`src/rtl/cpu_design_params.sv`:
```
// Shared core parameters and types.
// Register-file sizing used by rename, the ROB and the free list.
package cpu_design_params;

    localparam int NUM_PHYS_REGS = 64;
    localparam int NUM_ARCH_REGS = 32;
    localparam int FL_DEPTH      = NUM_PHYS_REGS - NUM_ARCH_REGS;

    localparam int PREG_W  = $clog2(NUM_PHYS_REGS);
    localparam int PTR_W   = $clog2(FL_DEPTH);
    localparam int COUNT_W = $clog2(FL_DEPTH + 1);

    typedef logic [PREG_W-1:0]  preg_t;
    typedef logic [PTR_W-1:0]   fl_ptr_t;
    typedef logic [COUNT_W-1:0] fl_count_t;

endpackage

```
`src/rtl/free_list.sv`:
```
// Circular list of free physical-register tags between commit and rename.
// A committed head pointer lets a flush restore the list in one cycle.
module free_list
    import cpu_design_params::*;
(
    input  logic               clk,
    input  logic               rst_n,
    input  logic               alloc_req,
    output logic               alloc_ready,
    output preg_t              alloc_preg,
    input  logic               commit_valid,
    input  logic               commit_writes_rd,
    input  preg_t              commit_p_old,
    input  logic               flush,
    output logic [COUNT_W-1:0] free_count,
    output logic               overflow_err
);

    preg_t     entry_q [FL_DEPTH];
    preg_t     entry_d [FL_DEPTH];
    fl_ptr_t   spec_head_q, spec_head_d;
    fl_ptr_t   arch_head_q, arch_head_d;
    fl_ptr_t   tail_q, tail_d;
    fl_count_t count_q, count_d;
    logic      err_q, err_d;

    logic pop;
    logic push;
    logic illegal;
    logic push_ok;

    assign alloc_ready  = (count_q != '0);
    assign alloc_preg   = entry_q[spec_head_q];
    assign free_count   = count_q;
    assign overflow_err = err_q;

    always_comb begin
        pop     = alloc_req && alloc_ready && !flush;
        push    = commit_valid && commit_writes_rd;
        illegal = push && (count_q == COUNT_W'(FL_DEPTH)) && !pop;
        push_ok = push && !illegal;

        entry_d = entry_q;
        if (push_ok) begin
            entry_d[tail_q] = commit_p_old;
        end

        tail_d      = tail_q + PTR_W'(push_ok);
        arch_head_d = arch_head_q + PTR_W'(push_ok);
        err_d       = err_q | illegal;

        // Recovery rewinds to the committed head, including this cycle's retire.
        if (flush) begin
            spec_head_d = arch_head_d;
            count_d     = COUNT_W'(FL_DEPTH);
        end else begin
            spec_head_d = spec_head_q + PTR_W'(pop);
            count_d     = count_q + COUNT_W'(push_ok) - COUNT_W'(pop);
        end
    end

    always_ff @(posedge clk or negedge rst_n) begin
        if (!rst_n) begin
            for (int i = 0; i < FL_DEPTH; i++) begin
                entry_q[i] <= preg_t'(NUM_ARCH_REGS + i);
            end
            spec_head_q <= '0;
            arch_head_q <= '0;
            tail_q      <= '0;
            count_q     <= COUNT_W'(FL_DEPTH);
            err_q       <= 1'b0;
        end else begin
            entry_q     <= entry_d;
            spec_head_q <= spec_head_d;
            arch_head_q <= arch_head_d;
            tail_q      <= tail_d;
            count_q     <= count_d;
            err_q       <= err_d;
        end
    end

endmodule
```
`config.mk`:
```
export PLATFORM = ihp-sg13g2
export DESIGN_NAME = free_list
export DESIGN_NICKNAME = d
export VERILOG_FILES = /design/src/rtl/cpu_design_params.sv /design/src/rtl/free_list.sv
export SDC_FILE = /design/constraint.sdc
export NUM_CORES = 1
export LEC_CHECK = 0
export ABC_AREA = 1
export BUFFER_PORTS_ARGS = -buffer_cell sg13g2_buf_1
export CAP_MARGIN = 10
export CORE_UTILIZATION = 60
export CTS_CLUSTER_SIZE = 7
export DETAILED_ROUTE_END_ITERATION = 8
export GPL_ROUTABILITY_DRIVEN = 0
export PLACE_DENSITY = 0.84
export RECOVER_POWER = 100
export SYNTH_ARGS = -nofsm -noshare
export SYNTH_HDL_FRONTEND = slang
export SYNTH_SLANG_ARGS = --single-unit
export TNS_END_PERCENT = 1
```
`constraint.sdc`:
```
create_clock -name clk -period 1.4 [get_ports clk]
set_input_delay 0.14 -clock clk [delete_from_list [all_inputs] [get_ports clk]]
set_output_delay 0.14 -clock clk [all_outputs]
set_load 0.01 [all_outputs]
```
==> results.json, run 1 <==
{
  "outcome": "finished, violations left",
  "violations": "negative setup slack",
  "leakage_nw": 707,
  "final-hold-violation-count": 0,
  "r2r_end": "entry_q[39]",
  "final_antenna_net_count": 0,
  "die-height_um": 213,
  "start_util_pct": 61.8,
  "timing.final.crit_period_ps": 1740,
  "post-route-drc-count": 0,
  "fin_skew_ps": 7.57,
  "ctsLongestPathBuffers": 3,
  "synth.area.top_cells": "sg13g2_dfrbpq_1, sg13g2_o21ai_1, sg13g2_nand2_1",
  "critical-path-max-stage-delay_ps": 220,
  "setup_violations": 205,
  "dr.pass1.iters": 5,
  "metal3_wirelength_um": 17500,
  "critical_path.endpoint_type": "primary output",
  "hold_path.startpoint": "commit_p_old[2]",
  "grt_pass1_vias": 9100,
  "cts.sink_count": 214,
  "crit-reg2reg-launch": "free_count[3]",
  "syn-num-nets": 1212,
  "crit_required_ps": 1260,
  "post_synth.cell_area_avg_um2": 15.9,
  "reg2reg_depth": 12,
  "worstHoldEndpoint": "entry_q[110]",
  "syn2layout_area_growth_pct": 18.1,
  "detailedRoute.firstIterationViolations": 793,
  "timing.setup.tns_ps": -21390,
  "drt-metal2-wl_um": 19900,
  "h-tree-depth": 3,
  "path_common_cell": "sg13g2_o21ai_1",
  "taps": 0,
  "synth_sequential_area_ratio_pct": 55.0,
  "hpwl_um": 29500,
  "number_of_max_fanout_violations_in_the_final_report": 0,
  "maxCapViolations": 0,
  "pin_count": 26,
  "postSynthRegisterBits": 214,
  "min_path_type": "input pin to flop",
  "ant_cells": 0,
  "port_bufs": 25,
  "max_clk_rate_mhz": 575,
  "cp_num_cells": 8,
  "grt_overflow_total": 0,
  "netlist.top_cell.by_area": "sg13g2_dfrbpq_1",
  "core_area_mm2": 0.0309,
  "kind_of_cell_adding_the_most_delay_to_the_critical_path": "compound AO/OA/AOI/OAI gates",
  "clk-insertion-delay-late_ps": 290,
  "worst_slew_pin_slew_ps": 324,
  "min_delay_path_depth": 2,
  "synth.top_cell.area_share_pct": 55.0,
  "drive_gt1_share_pct": 13.6,
  "synthesis.instances": 1200,
  "largest_net_degree_at_the_start_of_global_routing": 9,
  "final_cell_mix": "sg13g2_o21ai_1, sg13g2_nand2_1, sg13g2_dfrbpq_1",
  "post_drt_wl_per_cell_um": 29.0,
  "clk_pin_slew_worst_paths_ps": 20,
  "cellPowerDensity_mw_per_mm2": 1110,
  "critical_path_peak_fanout": 8,
  "start_kind": "flop",
  "path_cells": "buf_8 > buf_4 > a21oi_1 > a22oi_1 > o21ai_1 > o21ai_1 > o21ai_1 > buf_2",
  "tritoncts_clock_tree": "built",
  "first_pass_grt_wire_length_um": 62600,
  "critical_path_class": "flop to primary output",
  "clock_root_buffer_master": "sg13g2_buf_8",
  "maxUsedRoutingLayer": "Metal5",
  "netlist-cell-type-count": 30,
  "peakVddDrop_mv": 22.7,
  "postRouteWirelength_um": 40600,
  "wl_metal4_um": 3140,
  "max-slew-margin-rel_pct": 87.1,
  "place_worst_setup_slack_ps": -73.7,
  "worst_path_max_delay_cell": "sg13g2_o21ai_1",
  "rsz_0062_raised_after_global_routing": "yes",
  "die-width_um": 213,
  "tritoncts.num_buffers": 40,
  "fillers": 1261,
  "grt_use_total_pct": 11.8,
  "final_critical_path_setup_slack_ps": -339,
  "synth.yosys.warnings": 1,
  "netlist_area_mm2": 0.0191,
  "critical_path.n_buffers_inverters": 3,
  "initial_antenna_violation_count": 0,
  "fp-row-count": 46,
  "num_vias": 9500,
  "ctsHoldBuffers": 0,
  "cp.arrival_ps": 1600,
  "drv_slew": 0,
  "drt-vias-per-instance": 6.79,
  "mostFrequentLayoutCell": "sg13g2_o21ai_1",
  "design.die.area_mm2": 0.0455,
  "final_min_period_over_clock_period_pct": 124,
  "ff2ff_setup_slack_ps": -220,
  "design.final.nets": 1411
}
## worst reg2reg max path, stage by stage, from the launching register on
cell,delay [ps]
sg13g2_dfrbpq_2,180
sg13g2_nor2_1,80
sg13g2_and2_1,90
sg13g2_nand2_1,50
sg13g2_nand2b_2,90
sg13g2_nand2_1,100
sg13g2_inv_1,180
sg13g2_nand2_2,120
sg13g2_nor2_2,90
sg13g2_buf_4,130
sg13g2_nand2_2,150
sg13g2_buf_8,130
sg13g2_o21ai_1,90
## metal layers
layer | track usage [%] | vias up
Metal5 | 0 | -
Metal4 | 0.311 | 8
Metal3 | 18.4 | 510
Metal1 | - | 4589
Metal2 | 29.8 | 4393
## stage by stage
stage / utilization, % / cell area (um2) / hold slack (ps) / total power, W / instances
floorplan: - / 19100 / 237 / 0.0160 / 1200
global placement: 66.1 / 20400 / 276 / 0.0182 / 1355
detailed placement: 66.1 / 20400 / 277 / 0.0185 / 1355
CTS: 72.7 / 22400 / 54.1 / 0.0247 / 1399
global route: 72.9 / 22500 / 50.3 / 0.0260 / 1399
finish: 72.9 / 22500 / 80.0 / 0.0250 / 1399
## final cells by class
cell class	instances	area [um2]	share of cell area [%]
Sequential cell	214	10500	46.6
Multi-Input combinational cell	821	7250	32.2
Timing Repair Buffer	254	2710	12.0
Clock buffer	42	1690	7.49
Inverter	68	383	1.70
## logic make-up (layout without fill, tap and decap cells)
family	after synthesis	after routing	share of synthesized area [%]
xor gates and xnor gates	13	13	0.989
and+or+nand+nor	403	403	17.1
muxes	3	3	0.285
buffers and inverters	165	364	7.18
AOI/OAI and AO/OA	402	402	19.4
DFF	214	214	55.0
## power by group
group / total [W] / switching [W] / internal, W
logic: 0.00682 / 0.00396 / 0.00286
clock network: 0.00573 / 0.00189 / 0.00383
registers: 0.0124 / 0.000920 / 0.0115
total: 0.0250 / 0.00677 / 0.0182
## flip-flops by register name, summed over array words and instances (netlist names)
signal	flops
arch_head_q	5
entry_q	192
tail_q	5
spec_head_q	5
overflow_err	1
free_count	6
## synth_stat cells
| library cell | count |
|---|---|
| sg13g2_o21ai_1 | 285 |
| sg13g2_nand2_1 | 236 |
| sg13g2_dfrbpq_1 | 214 |
| sg13g2_a21oi_1 | 95 |
| sg13g2_inv_1 | 65 |
| sg13g2_nand3_1 | 61 |
| sg13g2_buf_1 | 49 |
| sg13g2_nand2_2 | 32 |
| sg13g2_buf_4 | 26 |
| sg13g2_nor2_1 | 24 |
| sg13g2_nand2b_1 | 19 |
| sg13g2_nor3_1 | 13 |
| sg13g2_buf_2 | 12 |
| sg13g2_a22oi_1 | 11 |
| sg13g2_dlygate4sd2_1 | 10 |
| sg13g2_xnor2_1 | 10 |
| sg13g2_a21o_1 | 9 |
| sg13g2_and2_1 | 7 |
| sg13g2_mux2_1 | 3 |
| sg13g2_nor2_2 | 3 |
| sg13g2_nor2b_1 | 3 |
| sg13g2_xor2_1 | 3 |
| sg13g2_a221oi_1 | 2 |
| sg13g2_inv_4 | 2 |
| sg13g2_and3_1 | 1 |
| sg13g2_inv_2 | 1 |
| sg13g2_nand2b_2 | 1 |
| sg13g2_nand3b_1 | 1 |
| sg13g2_nand4_1 | 1 |
| sg13g2_nor3_2 | 1 |
## worst max path at each step
stage	start	to	slack, ps
final	spec_head_q[2]	alloc_preg[0]	-340
after global routing	spec_head_q[2]	alloc_preg[0]	-420
after CTS	spec_head_q[2]	alloc_preg[0]	-290
after detailed placement	spec_head_q[2]	alloc_preg[4]	-70
after global placement	spec_head_q[2]	alloc_preg[4]	-40
after floorplan	free_count[2]	entry_q[85]	80
## timing repair
item	4_1_cts	5_1_grt
setup buffers	2	0
endpoints found under the setup margin	48	175
pin swaps	16	12
gates resized for setup	58	40
No activity file was read; power rests on OpenSTA's default activity.
==> inputs of run 2 (changes only) <==
--- a/config.mk
+++ b/config.mk
@@ -12,8 +12,9 @@
 export CTS_CLUSTER_SIZE = 7
 export DETAILED_ROUTE_END_ITERATION = 8
 export GPL_ROUTABILITY_DRIVEN = 0
-export PLACE_DENSITY = 0.84
+export PLACE_DENSITY = 0.88
 export RECOVER_POWER = 100
+export SETUP_SLACK_MARGIN = 0.05
 export SYNTH_ARGS = -nofsm -noshare
 export SYNTH_HDL_FRONTEND = slang
 export SYNTH_SLANG_ARGS = --single-unit
==> run 2 against run 1 <==
The run still ends with negative setup slack unresolved. Register-to-register slack worse by 80 ps. Total power rose by 2.5%. First-iteration DRC count increased by 51%. Worst setup slack worse by 17 ps. Final cell count increased by 1.4%. Via count is 10% higher. Critical path depth rose by 2. Worst hold slack improved by 28 ps. Maximum frequency down 0.99%. Critical path type unchanged. Clock power about the same. Largest power group unchanged. Sequential share of layout area fell by 0.67 points.
==> results.json, run 2 (synthesized netlist as in run 1, its figures left out) <==
{
  "drive_gt1_share_pct": 16.1,
  "syn2layout_area_growth_pct": 19.8,
  "start_util_pct": 61.8,
  "clk-insertion-delay-late_ps": 290,
  "finish.instance_area_mm2": 0.0228,
  "core_area_mm2": 0.0309,
  "dr.pass1.iters": 6,
  "cts.sink_count": 214,
  "min_delay_path_depth": 3,
  "maxCapViolations": 0,
  "die-width_um": 213,
  "drt-vias-per-instance": 7.37,
  "ant_cells": 0,
  "ctsLongestPathBuffers": 3,
  "crit_required_ps": 1260,
  "critical-path-max-stage-delay_ps": 210,
  "final-hold-violation-count": 0,
  "layout.core_utilization_pct": 74.0,
  "violations": "negative setup slack",
  "globalRoutemetal2Util_pct": 33.9,
  "final_critical_path_setup_slack_ps": -357,
  "dpl.cell_count": 1374,
  "pin_count": 26,
  "mostFrequentLayoutCell": "sg13g2_o21ai_1",
  "post_drt_wl_per_cell_um": 33.6,
  "hpwl_um": 29900,
  "fin_skew_ps": 11.7,
  "peakVddDrop_mv": 30.3,
  "detailedRoute.firstIterationViolations": 1198,
  "taps": 0,
  "metal3_wirelength_um": 18500,
  "setup_violations": 204,
  "design.final.nets": 1431,
  "number_of_max_fanout_violations_in_the_final_report": 0,
  "worstHoldEndpoint": "free_count[3]",
  "worst_slew_pin_slew_ps": 331,
  "cellPowerDensity_mw_per_mm2": 1120,
  "regArea_mm2": 0.0105,
  "reg2reg_depth": 12,
  "globalRoute.busiestLayer": "Metal2",
  "critical_path.endpoint_type": "primary output",
  "metal4_demand_to_capacity_share_in_global_routing_pct": 2.37,
  "grt_use_total_pct": 13.1,
  "num_vias": 10500,
  "grt_overflow_total": 0,
  "min_path_type": "input pin to flop",
  "place_area_mm2": 0.0206,
  "design.die.area_mm2": 0.0455,
  "initial_antenna_violation_count": 0,
  "cp.arrival_ps": 1620,
  "fillers": 1148,
  "fp-row-count": 46,
  "ff2ff_setup_slack_ps": -300,
  "grt_pass1_vias": 9606,
  "largest_net_degree_at_the_start_of_global_routing": 9,
  "max_reg_flops": 192,
  "crit-reg2reg-launch": "free_count[2]",
  "die-height_um": 213,
  "clock_root_buffer_master": "sg13g2_buf_8",
  "timing.final.crit_period_ps": 1760,
  "ctsHoldBuffers": 0,
  "tritoncts.num_buffers": 40,
  "wl_metal4_um": 7130,
  "port_bufs": 25,
  "h-tree-depth": 3,
  "max_clk_rate_mhz": 569,
  "drt-metal2-wl_um": 21900,
  "path_cells": "buf_8 > buf_8 > buf_1 > a21oi_1 > a22oi_1 > mux2_1 > a22oi_1 > nand2_2 > o21ai_1 > buf_2",
  "final_antenna_net_count": 0,
  "rsz_0062_raised_after_global_routing": "yes",
  "max-slew-margin-rel_pct": 86.8,
  "gr-usage-metal3_pct": 18.3,
  "critical_path_class": "flop to primary output",
  "hold_path.startpoint": "flush",
  "postRouteWirelength_um": 47700,
  "drv_slew": 0,
  "post-route-drc-count": 0,
  "largest-register": "entry_q",
  "outcome": "finished, violations left",
  "leakage_nw": 715,
  "worst_path_max_delay_cell": "sg13g2_dfrbpq_2",
  "tritoncts_clock_tree": "built",
  "final_cell_mix": "sg13g2_o21ai_1, sg13g2_nand2_1, sg13g2_dfrbpq_1",
  "critical_path_peak_fanout": 8,
  "start_kind": "flop",
  "multiInputGateArea_mm2": 0.00733,
  "final-instance-count-excl-fill": 1419,
  "r2r_end": "entry_q[136]",
  "clk_pin_slew_worst_paths_ps": 30,
  "final_min_period_over_clock_period_pct": 125,
  "first_pass_grt_wire_length_um": 69100
}
[run 2: what timing repair did]
action                                  CTS  global route
pin swaps                                23            11
gates resized for setup                  73            74
setup buffers                             1             2
endpoints found under the setup margin   94           181
[run 2: where the power goes]
part           switching, W  internal (W)
clock network       0.00190       0.00384
registers           0.00101        0.0115
logic               0.00441       0.00293
total               0.00732        0.0183
[run 2: worst max-delay path, delay by kind of cell, from the launching register on]
family | cells | cell delay (ps)
buffers and inverters | 4 | 440
AOI/OAI and AO/OA | 4 | 440
DFF | 1 | 210
muxes | 1 | 150
and+or+nand+nor | 1 | 70
[run 2: cell type report]
| type | count | area share [%] |
|---|---|---|
| inverter | 68 | 1.72 |
| clock buffer | 42 | 7.39 |
| sequential | 214 | 45.9 |
| timing repair buffer | 274 | 12.9 |
| multi-input combinational | 821 | 32.1 |
[run 2: per-stage QoR]
step / worst slack [ps] / TNS (ps) / hold slack, ps / power (W)
final: -357 / -24670 / 108 / 0.0256
after global routing: -450 / -41590 / 113 / 0.0264
after CTS: -288 / -1640 / 99.7 / 0.0249
after detailed placement: -206 / -1160 / 276 / 0.0186
after global placement: -73.6 / -89.9 / 275 / 0.0182
after floorplan: 81.7 / 0 / 237 / 0.0160
[run 2: worst max path at each step]
stage / start / endpoint / slack (ps)
2_1_floorplan: free_count[2] / entry_q[85] / 80
3_3_place_gp: spec_head_q[0] / alloc_preg[5] / -70
3_5_place_dp: spec_head_q[0] / alloc_preg[2] / -210
4_1_cts: spec_head_q[2] / alloc_preg[1] / -290
5_1_grt: spec_head_q[2] / alloc_preg[1] / -450
6_report: spec_head_q[2] / alloc_preg[1] / -360
[run 2: routing by layer]
metal	part of all wire (%)	vias to the layer above
Metal1	-	4645
Metal3	39	962
Metal4	15	30
Metal5	0.44	-
Metal2	46	4814
==> inputs of run 3 (changes only) <==
--- a/config.mk
+++ b/config.mk
@@ -5,7 +5,6 @@
 export SDC_FILE = /design/constraint.sdc
 export NUM_CORES = 1
 export LEC_CHECK = 0
-export ABC_AREA = 1
 export BUFFER_PORTS_ARGS = -buffer_cell sg13g2_buf_1
 export CAP_MARGIN = 10
 export CORE_UTILIZATION = 60
==> run 3 against run 2 <==
The flow still finishes with violations (negative setup slack). Clock skew grew 1.2 ps. Worst hold slack gained 6.6 ps. Clock power is essentially flat. Critical path depth shrank 1. Flip-flop and latch count is the same. Global-route usage shrank 1.1 points. Register-to-register slack gained 200 ps. Core utilization shrank 3.0 points. Final cell count shrank 21%. Highest routed layer unchanged.
==> results.json, run 3 <==
{
  "syn2layout_area_growth_pct": 14.8,
  "cp.arrival_ps": 1700,
  "fin_skew_ps": 12.9,
  "crit_required_ps": 1260,
  "dpl.cell_count": 1075,
  "critical_path.n_buffers_inverters": 4,
  "clk-insertion-delay-late_ps": 290,
  "critical-path-max-stage-delay_ps": 250,
  "syn-num-nets": 961,
  "max_clk_rate_mhz": 544,
  "post-route-drc-count": 0,
  "start_util_pct": 61.9,
  "final_min_period_over_clock_period_pct": 131,
  "clk_pin_slew_worst_paths_ps": 20,
  "num_vias": 8509,
  "leakage_nw": 769,
  "largest-register": "entry_q",
  "tritoncts.num_buffers": 40,
  "min_path_type": "input pin to flop",
  "grt_use_total_pct": 12.0,
  "critical_path_class": "flop to primary output",
  "dr.pass1.iters": 5,
  "grt_pass1_vias": 8279,
  "synth.top_cell.area_share_pct": 54.6,
  "maxCapViolations": 0,
  "final-instance-count-excl-fill": 1119,
  "synthesis.instances": 949,
  "detailedRoute.firstIterationViolations": 832,
  "ctsLongestPathBuffers": 3,
  "worst_path_max_delay_cell": "sg13g2_mux4_1",
  "synth.yosys.warnings": 1,
  "clock_root_buffer_master": "sg13g2_buf_8",
  "final_critical_path_setup_slack_ps": -439,
  "drive_gt1_share_pct": 14.6,
  "path_cells": "buf_8 > buf_4 > nor2_1 > a21oi_1 > mux4_1 > nand3_1 > nand4_1 > buf_2 > buf_8",
  "netlist-cell-type-count": 36,
  "cellPowerDensity_mw_per_mm2": 1030,
  "final_antenna_net_count": 0,
  "ff2ff_setup_slack_ps": -100,
  "drt-metal2-wl_um": 20800,
  "violations": "negative setup slack",
  "netlist.top_cell.by_area": "sg13g2_dfrbpq_1",
  "postRouteWirelength_um": 42200,
  "post_drt_wl_per_cell_um": 37.7,
  "taps": 0,
  "timing.final.crit_period_ps": 1840,
  "pin_count": 26,
  "die-width_um": 214,
  "netlist_area_mm2": 0.0192,
  "wl_metal4_um": 4540,
  "timing.setup.tns_ps": -4910,
  "critical_path.endpoint_type": "primary output",
  "die-height_um": 214,
  "power.total_w": 0.0227,
  "initial_antenna_violation_count": 0,
  "critical_path_peak_fanout": 8,
  "drv_slew": 0,
  "path_common_cell": "sg13g2_buf_8",
  "final-hold-violation-count": 0,
  "synth_sequential_area_ratio_pct": 54.6,
  "cts.sink_count": 214,
  "h-tree-depth": 3,
  "start_kind": "flop",
  "synth_most_common_cell": "sg13g2_dfrbpq_1",
  "kind_of_cell_adding_the_most_delay_to_the_critical_path": "buffers and inverters",
  "setup_violations": 101,
  "metal3_wirelength_um": 16800,
  "port_bufs": 25,
  "mostFrequentLayoutCell": "sg13g2_dfrbpq_1",
  "number_of_max_fanout_violations_in_the_final_report": 0,
  "final_cell_mix": "sg13g2_dfrbpq_1, sg13g2_buf_1, sg13g2_o21ai_1",
  "fp-row-count": 46,
  "grt_overflow_total": 0,
  "largest_net_degree_at_the_start_of_global_routing": 9,
  "max_reg_flops": 192,
  "hpwl_um": 27900,
  "post_synth.cell_area_avg_um2": 20.2,
  "drt-vias-per-instance": 7.60,
  "tritoncts_clock_tree": "built",
  "postSynthRegisterBits": 214,
  "ys_dominant_reg_cell": "sg13g2_dfrbpq_1",
  "core_area_mm2": 0.0310,
  "design.final.nets": 1131,
  "fillers": 1155,
  "rsz_0062_raised_after_global_routing": "yes",
  "peakVddDrop_mv": 47.7,
  "design.die.area_mm2": 0.0458,
  "synth_commonest_cells": "sg13g2_dfrbpq_1, sg13g2_o21ai_1, sg13g2_nand2_1",
  "synth.area.top_cells": "sg13g2_dfrbpq_1, sg13g2_mux2_1, sg13g2_o21ai_1",
  "ant_cells": 0,
  "max-slew-margin-rel_pct": 78.4,
  "first_pass_grt_wire_length_um": 62700,
  "worst_slew_pin_slew_ps": 542,
  "outcome": "finished, violations left"
}
[run 3: cell type report]
class                      instances  area [um2]  area share, %
inverter                          15        85.3          0.387
multi-input combinational        616        7460           33.8
timing repair buffer             232        2320           10.5
clock buffer                      42        1690           7.65
sequential                       214       10500           47.6
[run 3: what timing repair did]
| item | 4_1_cts | 5_1_grt |
|---|---|---|
| pin swaps | 23 | 24 |
| gates resized for setup | 47 | 66 |
| hold endpoints to repair | 0 | 0 |
| hold buffers | 0 | 0 |
| endpoints found under the setup margin | 102 | 168 |
| cloned | 0 | 0 |
| setup buffers | 0 | 2 |
[run 3: cells by family (layout without fill, tap and decap cells)]
| logic type | after synthesis | after routing | synth area share [%] |
|---|---|---|---|
| AO/OA/AOI/OAI | 182 | 182 | 8.89 |
| XOR/XNOR | 18 | 18 | 1.36 |
| buffers and inverters | 119 | 289 | 7.07 |
| flip-flops | 214 | 214 | 54.6 |
| multiplexers | 142 | 142 | 15.8 |
| AND/OR/NAND/NOR | 274 | 274 | 12.3 |
[run 3: worst paths after layout]
| path | start | cells past startpoint | to |
|---|---|---|---|
| setup reg to reg | free_count[3] | 8 | entry_q[111] |
| hold / removal | commit_p_old[5] | 2 | entry_q[107] |
| max in group asynchronous | rst_n | 4 | entry_q[168] |
| setup / recovery | spec_head_q[2] | 9 | alloc_preg[2] |
| min in group asynchronous | rst_n | 2 | tail_q[2] |
| hold reg to reg | entry_q[119] | 2 | entry_q[119] |
[run 3: metrics by stage]
stage	hold WS (ps)	cell area [um2]	setup slack (ps)	util (%)
2_1_floorplan	237	19200	186	-
4_1_cts	113	22000	-272	70.8
5_1_grt	110	22000	-497	71.0
6_report	115	22000	-439	71.0
3_5_place_dp	271	20100	-67.6	64.7
3_3_place_gp	270	20100	-31.5	64.7
[run 3: routing by layer]
layer | vias up | share of wire [%] | track usage [%]
Metal5 | - | 0.26 | 0
Metal4 | 9 | 11 | 1.79
Metal2 | 4071 | 49 | 31.0
Metal3 | 565 | 40 | 16.9
Metal1 | 3864 | - | -
[run 3: report_power, final]
part / total (W) / internal [W] / switching [W]
Clock: 0.00573 / 0.00384 / 0.00189
Sequential: 0.0110 / 0.0104 / 0.000666
Combinational: 0.00596 / 0.00305 / 0.00291
Total: 0.0227 / 0.0173 / 0.00546
